==> config.mk <==
export PLATFORM = asap7
export DESIGN_NAME = operand_fetch_scoreboard
export DESIGN_NICKNAME = d
export VERILOG_FILES = /design/src/rtl/operand_fetch_scoreboard.sv
export SDC_FILE = /design/constraint.sdc
export NUM_CORES = 1
export LEC_CHECK = 0
export ABC_AREA = 1
export BUFFER_PORTS_ARGS = -buffer_cell BUFx2_ASAP7_75t_R
export CORE_ASPECT_RATIO = 1.5
export CORE_UTILIZATION = 57
export CORNER = TC
export DETAILED_ROUTE_END_ITERATION = 7
export PLACE_DENSITY_LB_ADDON = 0.2
export SETUP_SLACK_MARGIN = 10.0
export SYNTH_ARGS = -nofsm -noshare
export SYNTH_HDL_FRONTEND = slang
export SYNTH_SLANG_ARGS = --single-unit
==> constraint.sdc <==
# times in ps, capacitances in fF
create_clock -name clock -period 450 [get_ports clock]
set_input_delay 22.5 -clock clock [delete_from_list [all_inputs] [get_ports clock]]
set_output_delay 22.5 -clock clock [all_outputs]
set_load 2 [all_outputs]
==> src/rtl/operand_fetch_scoreboard.sv <==
// operand_fetch_scoreboard: issues source reads, tracks outstanding destination
// writes, forwards writeback data and registers operands for execute.
//
// Ports:
//   clock, reset_n                  clock / async active-low reset
//   issue_valid/issue_ready         decode handshake
//   rs, rt, use_rs, use_rt          source registers and use flags
//   rd, rd_write                    destination register and write flag
//   rf_read1/2, rf_data1/2          register file read port
//   wb_valid, wb_reg, wb_data       writeback bus (same strobe as rf write)
//   op_valid/op_ready               operand stage handshake to execute
//   op_a, op_b, op_rd, op_rd_write  registered operand stage fields
//   stall_count                     saturating count of stalled issue cycles
module operand_fetch_scoreboard #(
   parameter int DATA_W = 32,
   parameter int CNT_W  = 16
) (
   input  logic              clock,
   input  logic              reset_n,
   input  logic              issue_valid,
   output logic              issue_ready,
   input  logic [4:0]        rs,
   input  logic [4:0]        rt,
   input  logic              use_rs,
   input  logic              use_rt,
   input  logic [4:0]        rd,
   input  logic              rd_write,
   output logic [4:0]        rf_read1,
   output logic [4:0]        rf_read2,
   input  logic [DATA_W-1:0] rf_data1,
   input  logic [DATA_W-1:0] rf_data2,
   input  logic              wb_valid,
   input  logic [4:0]        wb_reg,
   input  logic [DATA_W-1:0] wb_data,
   output logic              op_valid,
   input  logic              op_ready,
   output logic [DATA_W-1:0] op_a,
   output logic [DATA_W-1:0] op_b,
   output logic [4:0]        op_rd,
   output logic              op_rd_write,
   output logic [CNT_W-1:0]  stall_count
);

   logic [31:0]       r_pending;
   logic              r_op_valid;
   logic [DATA_W-1:0] r_op_a;
   logic [DATA_W-1:0] r_op_b;
   logic [4:0]        r_op_rd;
   logic              r_op_rd_write;
   logic [CNT_W-1:0]  r_stall;

   logic              w_fwd_rs;
   logic              w_fwd_rt;
   logic              w_fwd_rd;
   logic              w_haz_rs;
   logic              w_haz_rt;
   logic              w_waw;
   logic              w_space;
   logic              w_ready;
   logic              w_accept;
   logic              w_set;
   logic [DATA_W-1:0] w_sel_a;
   logic [DATA_W-1:0] w_sel_b;
   logic [31:0]       w_pend_nxt;

   assign rf_read1 = rs;
   assign rf_read2 = rt;

   // A writeback landing this cycle resolves the hazard it would clear.
   assign w_fwd_rs = wb_valid && (wb_reg == rs) && (rs != 5'd0);
   assign w_fwd_rt = wb_valid && (wb_reg == rt) && (rt != 5'd0);
   assign w_fwd_rd = wb_valid && (wb_reg == rd);

   assign w_haz_rs = use_rs && (rs != 5'd0) && r_pending[rs] && !w_fwd_rs;
   assign w_haz_rt = use_rt && (rt != 5'd0) && r_pending[rt] && !w_fwd_rt;
   assign w_waw    = rd_write && (rd != 5'd0) && r_pending[rd] && !w_fwd_rd;

   assign w_space  = !r_op_valid || op_ready;
   assign w_ready  = w_space && !w_haz_rs && !w_haz_rt && !w_waw;
   assign w_accept = issue_valid && w_ready;
   assign w_set    = w_accept && rd_write && (rd != 5'd0);

   assign issue_ready = w_ready;

   always_comb begin
      w_sel_a = rf_data1;
      if (rs == 5'd0) begin
         w_sel_a = '0;
      end else if (w_fwd_rs) begin
         w_sel_a = wb_data;
      end
   end

   always_comb begin
      w_sel_b = rf_data2;
      if (rt == 5'd0) begin
         w_sel_b = '0;
      end else if (w_fwd_rt) begin
         w_sel_b = wb_data;
      end
   end

   // Clear first, then set, so a same-register set wins.
   always_comb begin
      w_pend_nxt = r_pending;
      if (wb_valid) begin
         w_pend_nxt[wb_reg] = 1'b0;
      end
      if (w_set) begin
         w_pend_nxt[rd] = 1'b1;
      end
      w_pend_nxt[0] = 1'b0;
   end

   always_ff @(posedge clock or negedge reset_n) begin
      if (!reset_n) begin
         r_pending <= '0;
      end else begin
         r_pending <= w_pend_nxt;
      end
   end

   always_ff @(posedge clock or negedge reset_n) begin
      if (!reset_n) begin
         r_op_valid    <= 1'b0;
         r_op_a        <= '0;
         r_op_b        <= '0;
         r_op_rd       <= '0;
         r_op_rd_write <= 1'b0;
      end else if (w_accept) begin
         r_op_valid    <= 1'b1;
         r_op_a        <= w_sel_a;
         r_op_b        <= w_sel_b;
         r_op_rd       <= rd;
         r_op_rd_write <= rd_write;
      end else if (op_ready) begin
         r_op_valid    <= 1'b0;
      end
   end

   always_ff @(posedge clock or negedge reset_n) begin
      if (!reset_n) begin
         r_stall <= '0;
      end else if (issue_valid && !w_ready && (r_stall != {CNT_W{1'b1}})) begin
         r_stall <= r_stall + 1'b1;
      end
   end

   assign op_valid    = r_op_valid;
   assign op_a        = r_op_a;
   assign op_b        = r_op_b;
   assign op_rd       = r_op_rd;
   assign op_rd_write = r_op_rd_write;
   assign stall_count = r_stall;

endmodule
==> results.md, run 1 <==
- Status: finished, final reports clean
- Wire length of the first global-routing pass: 6080 µm
- Path category of the worst min-delay check: in -> reg
- Clock latency of the later-clocked register in the worst-skew pair: 85 ps
- Final cell area excluding filler cells: 183 µm²
- Final worst-path cycle share: 95.9%
- TritonCTS clock tree: done
- Hold_ws: 4.49 ps
- Post-Place Cell Area: 160 µm²
- WL/cell: 2.13 µm
- Max-cap viol count: 0
- Buffer depth of the longest clock path: 2
- Total length of routed M4 wires: 539 µm
- Count of boundary I/O pins: 222
- Wire length the detailed router placed on M2: 1100 µm
- Die span in x: 14.8 µm
- Worst setup path startpoint: r_pending[2]
- Timing-limited maximum frequency: 2320 MHz
- Port bufs: 221
- Arrival time worst endpoint: 495 ps
- Static power due to leakage: 131 nW
- All-Layer GR Usage: 15.3%
- Proportion of synthesized chip area in sequential cells: 32.0%
- Initial Util: 58.1%
- RSZ-0062 raised after global routing: false
- Clock period minus final worst setup slack: 432 ps
- Core footprint: 241 µm²
- Share of flip-flops with an asynchronous set or reset: 100%
- Number of buffers added by the clock tree synthesis step: 17
- Via count of the first global-routing pass: 11.9k
- Commonest non-fill, non-tap cells in the layout: BUFx2, INVx1, NOR2x1
- Total count of hold-check failures in the final report: 0
- Most common library cell in the layout ignoring fill and taps: BUFx2
- Final estimated routing congestion in global placement: 0.572
- Routed wire length: 3970 µm
- Die height: 21.2 µm
- Remaining global-route overflow: 0
- CP Capture Type: flip-flop
- Count of distinct cell types in the synthesized netlist: 33
- Share of post-route cells with drive strength above 1: 38.5%
- Critical path class: reg -> reg
- Area of the die: 313 µm²
- Clock root cell: BUFx4
- Iteration-0 DRC count of the detailed router: 302
- Area of the mapped netlist: 140 µm²
- 1st-pass router iterations: 4
- Most frequently used flop master after synthesis: DFFASRHQNx1
- Count of nets left with antenna violations after detail routing: 0
- Ant. Diodes: 0
- Peak fanout along the critical path: 32
- Actual transition at the worst max-transition pin: 230 ps
- Reg2Reg Capture Point: op_a[5]
- Fin Clk Skew: 6.55 ps
- Mapped Avg Cell Area: 0.120 µm²
- Launching point of the worst reg2reg path: r_pending[2]
- Setup crit end: op_a[5]
- CTS HTree Levels: 4
- Data required time at the worst endpoint: 513 ps
- M3 routed wirelength: 2170 µm
- Via total after detailed routing: 12.7k
- Detailed-route DRC error count: 0
- Post-route total power: 1.48 mW
- Number of instances in the synthesized netlist: 1166
- Worst-path clk slew: 15 ps
- Max Slew Vio Count: 0
- Number of flip-flops and latches in the synthesized netlist: 118
- VDD IR max: 3.02 mV
- HPWL after DPL: 2590 µm
- Power density over the cells: 8070 nW/µm²
- Count of standard-cell rows: 70
- Number of fill cells in the layout: 1095
- Post-synthesis to final-layout area growth: 30.9%
- Clock net sink count: 118
- Setup Total Neg Slack: 0 ps
- Number of nets in the layout: 1830
- Count of endpoints failing setup in the final report: 0
- Largest net degree at the start of global routing: 88
- DR vias/cell: 6.81
- Worst Reg-to-Reg Cells: 15
- Critical path launch point type: flip-flop
- Uppermost routed layer: M6
- Worst slew margin relative to its limit: 28.1%
- R2r setup slk: 18 ps
- Yosys warns: 1
-- report_power, final --
group	internal (mW)	switching, mW
sequential	0.411	0.0841
combinational	0.285	0.344
clock	0.223	0.131
total	0.918	0.559
-- final cells by class --
type                    count  area, µm²  share of cell area [%]
inverters                 232       10.3                    5.62
repair buffers            492       36.8                    20.1
clock buffers              27       4.90                    2.68
flip-flops and latches    118       44.7                    24.4
clock inverters             5      0.394                   0.215
well taps                 140       4.08                    2.23
tie cells                 118       5.16                    2.82
multi-input cells         727       76.7                    41.9
-- synthesized netlist by cell type, types with 2 or more instances --
cell type | number | area [µm²]
INVx1 | 226 | 9.89
BUFx5 | 2 | 0.233
NAND3x1 | 5 | 0.802
XOR2x2 | 20 | 3.21
OAI21x1 | 107 | 12.5
NAND2x1 | 63 | 5.51
BUFx2 | 52 | 3.79
AOI21x1 | 65 | 7.58
AOI22x1 | 4 | 0.583
NOR2x2 | 27 | 3.94
BUFx6f | 17 | 2.48
AND2x2 | 5 | 0.437
OA21x2 | 72 | 7.35
BUFx3 | 16 | 1.40
DFFASRHQNx1 | 118 | 44.7
OAI22x1 | 32 | 4.67
INVx2 | 4 | 0.233
NAND2x2 | 3 | 0.437
OR3x1 | 31 | 2.71
NOR2x1 | 193 | 16.9
AO32x1 | 32 | 3.73
AND3x1 | 19 | 1.66
AO21x1 | 43 | 3.76
-- logic make-up (layout without fill, tap and decap cells) --
kind of cell / count (synthesis) / after routing / synth area share (%)
xor gates and xnor gates: 21 / 21 / 2.41
other: 1 / 118 / 0.0313
AOI/OAI and AO/OA: 355 / 355 / 28.7
buffers and inverters: 320 / 756 / 13.1
and+or+nand+nor: 351 / 351 / 23.7
DFF: 118 / 118 / 32.0
-- metal layers --
layer  up-vias  global-route usage [%]
M1        4668                       -
M2        6612                    30.0
M3        1182                    35.0
M4         184                    4.30
M5           8                    4.41
M6           0                       0
M7           -                       0
-- flip-flops by register name (all words and copies together), names as in the netlist --
signal       count
op_rd            5
op_a            32
r_pending       31
op_rd_write      1
stall_count     16
op_valid         1
op_b            32
-- critical path: stages (launching register included) --
cell         delay (ps)
DFFASRHQNx1          78
NOR2x1               25
INVx1                14
AOI21x1              15
OAI21x1              14
NAND2x1              17
NOR2x1               17
NAND2x1              18
AOI21x1              19
NAND2x2              23
NOR2x2               18
NAND2x2              30
BUFx10               42
NOR2x1               23
BUFx2                24
NOR2x1               12
-- per-stage QoR --
stage	util [%]	std cells	setup WS, ps
finish	76.0	1859	18.4
global route	76.0	1859	10.2
CTS	75.9	1856	25.0
detailed placement	66.3	1580	34.6
global placement	66.3	1580	42.2
floorplan	-	1283	80.7
-- what timing repair did --
item | in CTS | in global routing
setup buffers | 0 | 1
endpoints found under the setup margin | 0 | 18
endpoints found under the hold margin | 110 | 2
gates resized for setup | 0 | 2
hold buffers | 244 | 2
-- worst min-delay path by stage --
| stage | from | endpoint | slack [ps] | depth (start not counted) |
|---|---|---|---|---|
| final | wb_data[3] | op_a[3] | 4 | 5 |
| after global routing | wb_data[1] | op_a[1] | 0.6 | 5 |
| after CTS | wb_data[21] | op_a[21] | 0.07 | 5 |
| after detailed placement | reset_n | r_pending[1] | 38 | 1 |
| after global placement | reset_n | r_pending[1] | 38 | 1 |
| after floorplan | reset_n | op_a[0] | 1 | 0 |
No activity file was read; power rests on OpenSTA's default activity.
==> run 2, diff against run 1 <==
Settings changed: ABC_AREA 1 to unset, CORE_UTILIZATION 57 to 55, GPL_TIMING_DRIVEN set to 0, SLEW_MARGIN set to 20.
==> results.md, run 2 <==
- Status: finished, final reports clean
- Critical path launch point type: flip-flop
- Iteration-0 DRC count of the detailed router: 227
- Area occupied by multi-input gates: 55.6 µm²
- CTS HTree Levels: 4
- Worst-path clk slew: 15 ps
- Worst Reg-to-Reg Cells: 10
- Launching point of the worst reg2reg path: stall_count[2]
- Global routing usage on M4: 4.67%
- Share of flip-flops with an asynchronous set or reset: 100%
- Buffer depth of the longest clock path: 2
- Max Slew Vio Count: 0
- Storage element area: 44.7 µm²
- Final cell count without fillers: 1468
- Hold_ws: 2.23 ps
- Area of the mapped netlist: 112 µm²
- Total count of hold-check failures in the final report: 0
- Remaining global-route overflow: 0
- Die height: 19.5 µm
- Clock latency of the later-clocked register in the worst-skew pair: 86 ps
- Wire length of the first global-routing pass: 4890 µm
- Port bufs: 214
- Via total after detailed routing: 10.3k
- Data required time at the worst endpoint: 513 ps
- Clock net sink count: 118
- Internal Pwr Total: 0.835 mW
- M3 demand-to-capacity share in global routing: 33.1%
- P_sw: 0.449 mW
- Via count of the first global-routing pass: 9496
- Fin Clk Skew: 6.04 ps
- Timing-limited maximum frequency: 2310 MHz
- Count of endpoints failing setup in the final report: 0
- Routed wire length: 3300 µm
- Final worst-path cycle share: 96.2%
- Relative contribution of the clock network to total power: 26.5%
- Most common library cell in the layout ignoring fill and taps: BUFx2
- Cells on Worst Hold Path: 5
- Post-synth top cells: AO21x1, INVx1, AND3x1
- WL/cell: 2.24 µm
- Proportion of synthesized chip area in sequential cells: 39.9%
- Power density over the cells: 8620 nW/µm²
- RSZ-0062 raised after global routing: false
- Max-cap viol count: 0
- Clock root cell: BUFx4
- Static power due to leakage: 107 nW
- Path category of the worst min-delay check: in -> reg
- Largest net degree at the start of global routing: 48
- Actual transition at the worst max-transition pin: 151 ps
- Most frequently used flop master after synthesis: DFFASRHQNx1
- Ant. Diodes: 0
- Total length of routed M4 wires: 472 µm
- Highest-utilization routing layer at the global route stage: M3
- HPWL after DPL: 2490 µm
- Count of boundary I/O pins: 222
- Number of nets in the layout: 1451
- Yosys warns: 1
- Share of post-route cells with drive strength above 1: 39.9%
- Initial Util: 55.9%
- Share of total power in combinational logic: 39.3%
- Share of Yosys cell area claimed by the top area cell type: 39.9%
- Startpoint of the lowest-slack hold path: rf_data1[9]
- Global-route track usage on M2: 28.7%
- Number of fill cells in the layout: 1074
- VDD IR max: 3.43 mV
- CP Capture Type: flip-flop
- Final estimated routing congestion in global placement: 0.591
- Post-synthesis to final-layout area growth: 32.7%
- Count of distinct cell types in the synthesized netlist: 40
- Reg2Reg Capture Point: stall_count[5]
- Switching share of total power: 35.0%
- DP Cell Count: 1357
- 1st-pass router iterations: 4
- TritonCTS clock tree: done
- Peak fanout along the critical path: 10
- Number of buffers added by the clock tree synthesis step: 17
- M3 routed wirelength: 1750 µm
- Mapped Avg Cell Area: 0.125 µm²
- Detailed-route DRC error count: 0
- Synth top area cells: DFFASRHQNx1, AO21x1, AND3x1, INVx1, AND2x2
- Cell with the most instances after synthesis: AO21x1
- Number of instances in the synthesized netlist: 896
- R2r setup slk: 17 ps
- Critical path class: reg -> reg
- Final cell area excluding filler cells: 149 µm²
- Arrival time worst endpoint: 496 ps
- Core footprint: 201 µm²
- Post-cts repair resize count: 0
- All-Layer GR Usage: 14.9%
- Worst slew margin relative to its limit: 53.0%
- Library cell occupying the most area in the post-synthesis netlist: DFFASRHQNx1
- Count of nets left with antenna violations after detail routing: 0
- Setup Total Neg Slack: 0 ps
- Number of flip-flops and latches in the synthesized netlist: 118
- Hold Path Sink: op_a[9]
- Post-Place Cell Area: 138 µm²
- Relative contribution of sequential cells to total power: 34.2%
- Wire length the detailed router placed on M2: 876 µm
- Clock period minus final worst setup slack: 433 ps
- Commonest non-fill, non-tap cells in the layout: BUFx2, AO21x1, INVx1
- Die span in x: 13.7 µm
- Area of the die: 266 µm²
- Count of standard-cell rows: 64
- DR vias/cell: 7.01
==> run 2: changes by cell type in the layout (fill, tap and decap cells not counted), moves of 49 or more <==
cell     change
AND2x2      +49
AND3x1     +101
AO21x1     +118
BUFx2      -138
INVx1       -89
NOR2x1     -186
OA21x2      -60
OAI21x1    -102
==> run 2: cells by family after synthesis <==
| kind of cell | share of synthesized area (%) |
|---|---|
| AO/OA/AOI/OAI | 23.3 |
| buffers and inverters | 10.5 |
| AND/OR/NAND/NOR | 22.8 |
| XOR/XNOR | 3.46 |
| other | 0.0390 |
| flip-flops | 39.9 |
==> run 2: layer usage <==
metal	vias to the layer above	part of all wire, %
M1	3752	-
M2	5397	27
M3	959	53
M4	186	14
M5	0	5.8
M6	0	0
M7	-	0
==> run 2: worst max path at each step <==
stage | start | to | slack (ps) | cells past startpoint
finish | stall_count[2] | stall_count[5] | 17 | 10
detailed placement | stall_count[0] | stall_count[5] | 8 | 10
global route | stall_count[1] | stall_count[5] | 10 | 10
floorplan | stall_count[3] | stall_count[9] | 31 | 10
global placement | stall_count[0] | stall_count[5] | 10 | 10
CTS | r_pending[19] | issue_ready | 10 | 9
==> run 2: per-stage QoR <==
step	total power [mW]	util, %	setup slack (ps)
2_1_floorplan	0.760	-	30.9
3_3_place_gp	0.908	68.1	10.4
3_5_place_dp	0.915	68.6	7.97
4_1_cts	1.27	73.5	10.1
5_1_grt	1.32	74.2	9.78
6_report	1.28	74.2	17.2
==> run 2: worst max-delay path, cell delays in order (launching register included) <==
cell and delay [ps]:
DFFASRHQNx1 64, OR5x1 57, OR3x1 39, OR3x1 43, OR5x1 59, OR3x1 35
NOR2x1 19, OR2x2 27, BUFx6f 21, OR3x1 22, XNOR2x1 23
==> run 2: power groups by stage <==
stage                     registers [mW]  clock network [mW]  logic [mW]
after detailed placement           0.450                   0       0.465
after global placement             0.450                   0       0.459
final                              0.439               0.340       0.504
after CTS                          0.440               0.342       0.493
after floorplan                    0.443                   0       0.316
after global routing               0.444               0.352       0.525
==> run 2: layout make-up <==
cell class	instances	area share [%]
tap	128	2.51
tie	118	3.47
sequential	118	30.0
timing repair buffer	295	15.2
buffer	74	3.96
clock buffer	20	2.65
multi-input combinational	567	37.3
inverter	136	3.99
clock inverter	12	0.891
==> run 2: what timing repair did <==
action                                  in CTS  in global routing
pin swaps                                    1                  3
endpoints found under the setup margin       6                 16
setup buffers                               13                  8
endpoints found under the hold margin      127                 10
hold buffers                                48                 10
==> run 3, diff against run 2 <==
Clock period 450 ps to 410 ps, I/O delays scaled along.
==> results.md, run 3 (synthesis gave the netlist of run 2 again) <==
- Number of buffers added by the clock tree synthesis step: 17
- Post-place setup slack: -31.2 ps
- Final cell area excluding filler cells: 152 µm²
- Count of standard-cell rows: 64
- Critical path buffers and inverters: 2
- VDD IR max: 2.89 mV
- TritonCTS clock tree: done
- Total count of hold-check failures in the final report: 0
- Cell repeated most along the worst path: AND4x2
- Clock period minus final worst setup slack: 408 ps
- Path category of the worst min-delay check: in -> reg
- Final cell count without fillers: 1499
- Most common library cell in the layout ignoring fill and taps: BUFx2
- Worst Reg-to-Reg Cells: 11
- Area of the die: 266 µm²
- Final estimated routing congestion in global placement: 0.602
- Family with the most delay on the worst path: simple AND/OR/NAND/NOR gates
- Critical path launch point type: flip-flop
- Largest stage delay on the critical path: 75 ps
- Count of nets left with antenna violations after detail routing: 0
- Cells traversed along the worst timing path: BUFx3, NAND2x1, OA211x2, OR3x1, AO21x1, NAND3x1, AND4x2, AND2x4, BUFx6f, AND4x2, AO21x2
- Via total after detailed routing: 10.6k
- Area occupied by multi-input gates: 55.7 µm²
- Actual transition at the worst max-transition pin: 182 ps
- Static power due to leakage: 112 nW
- Clock root cell: BUFx4
- R2r setup slk: 2 ps
- Number of gates on the worst path with buffers counted: 11
- Buffer depth of the longest clock path: 2
- Routed wire length: 3380 µm
- Die height: 19.5 µm
- Count of boundary I/O pins: 222
- Remaining global-route overflow: 0
- Hold_ws: 2.52 ps
- Post-Place Cell Area: 137 µm²
- Critical path class: reg -> reg
- Cell at the slowest stage of the critical path: DFFASRHQNx1
- Post-synthesis to final-layout area growth: 35.6%
- Port bufs: 214
- 1st-pass router iterations: 4
- Setup crit end: r_pending[12]
- Worst slew margin relative to its limit: 43.0%
- Reg2Reg Capture Point: r_pending[12]
- Timing-limited maximum frequency: 2450 MHz
- Clock net sink count: 118
- Storage element area: 44.7 µm²
- Iteration-0 DRC count of the detailed router: 281
- Launching point of the worst reg2reg path: r_pending[19]
- Largest net degree at the start of global routing: 43
- WL/cell: 2.25 µm
- Arrival time worst endpoint: 472 ps
- CTS HTree Levels: 4
- Status: finished, final reports clean
- Via count of the first global-routing pass: 9579
- Utilization after layout: 75.9%
- Peak fanout along the critical path: 7
- Die span in x: 13.7 µm
- DP Cell Count: 1357
- Detailed-route DRC error count: 0
- Wire length of the first global-routing pass: 4960 µm
- Number of fill cells in the layout: 1066
- Fin Clk Skew: 6.09 ps
- RSZ-0062 raised after global routing: true
- Clock latency of the later-clocked register in the worst-skew pair: 86 ps
- Data required time at the worst endpoint: 474 ps
- Commonest non-fill, non-tap cells in the layout: BUFx2, AO21x1, INVx1
- Initial Util: 55.9%
- Max Slew Vio Count: 0
- Core footprint: 201 µm²
- Max-cap viol count: 0
- Worst-path clk slew: 15 ps
- Number of nets in the layout: 1484
- DR vias/cell: 7.06
- Worst path setup slack after routing: 2.32 ps
- Share of post-route cells with drive strength above 1: 41.5%
- Ant. Diodes: 0
- Power density over the cells: 9440 nW/µm²
- All-Layer GR Usage: 15.1%
- Count of endpoints failing setup in the final report: 0
- CP Capture Type: flip-flop
- HPWL after DPL: 2460 µm
- Final worst-path cycle share: 99.4%
- Worst setup path startpoint: r_pending[19]
[run 3: cell count changes in the layout (fill, tap and decap cells not counted), moves of 3 or more]
| cell | change |
|---|---|
| BUFx3 | +14 |
| BUFx8 | +5 |
| INVx5 | -4 |
| BUFx4f | +3 |
| BUFx6f | +10 |
| BUFx2 | +6 |
[run 3: stage by stage]
step	TNS (ps)	total power [mW]
5_1_grt	-25.1	1.48
3_5_place_dp	-488	1.00
2_1_floorplan	-57.4	0.834
4_1_cts	0	1.42
3_3_place_gp	-403	0.997
6_report	0	1.44
[run 3: metal layers]
metal  wire (µm)  track usage, %  vias up
M7             0               0        -
M2           882            29.3     5574
M6             0               0        0
M3          1840            33.7     1007
M4           471            4.50      191
M5           185            5.54        0
M1             -               -     3816
[run 3: worst min-delay path by stage]
stage	start	endpoint	slack (ps)	cells after the start
global placement	op_ready	op_valid	54	3
CTS	rf_data1[21]	op_a[21]	0.09	5
finish	rf_data1[20]	op_a[20]	3	5
global route	rf_data1[15]	op_a[15]	0.3	5
detailed placement	reset_n	op_b[28]	44	1
floorplan	reset_n	op_a[0]	-0.7	0
[run 3: worst min-delay path, stage by stage]
cell	delay [ps]
BUFx2	15
AND3x1	14
AO21x1	17
AND3x1	16
AO21x1	18
[run 3: layout make-up]
cell class | count | area share (%)
Sequential cell | 118 | 29.4
Tie cell | 118 | 3.39
Clock buffer | 24 | 3.04
Timing Repair Buffer | 328 | 16.8
Tap cell | 128 | 2.45
Clock inverter | 6 | 0.316
Multi-Input combinational cell | 567 | 36.6
Inverter | 136 | 3.91
Buffer | 74 | 4.10
[run 3: power breakdown]
group          total, mW  switching (mW)  leakage (nW)  internal (mW)
sequential         0.483          0.0521          20.1          0.431
clock              0.377           0.143          7.31          0.235
combinational      0.576           0.289          85.1          0.287
total               1.44           0.484           112          0.952
[run 3: repair_timing]
item                                    in CTS  in global routing
setup buffers                               34                  6
endpoints found under the setup margin      82                 62
resized for setup                            7                 24
pin swaps                                   21                 16
hold buffers                                63                  6
gates cloned                                 0                  3
hold endpoints to repair                   135                  6
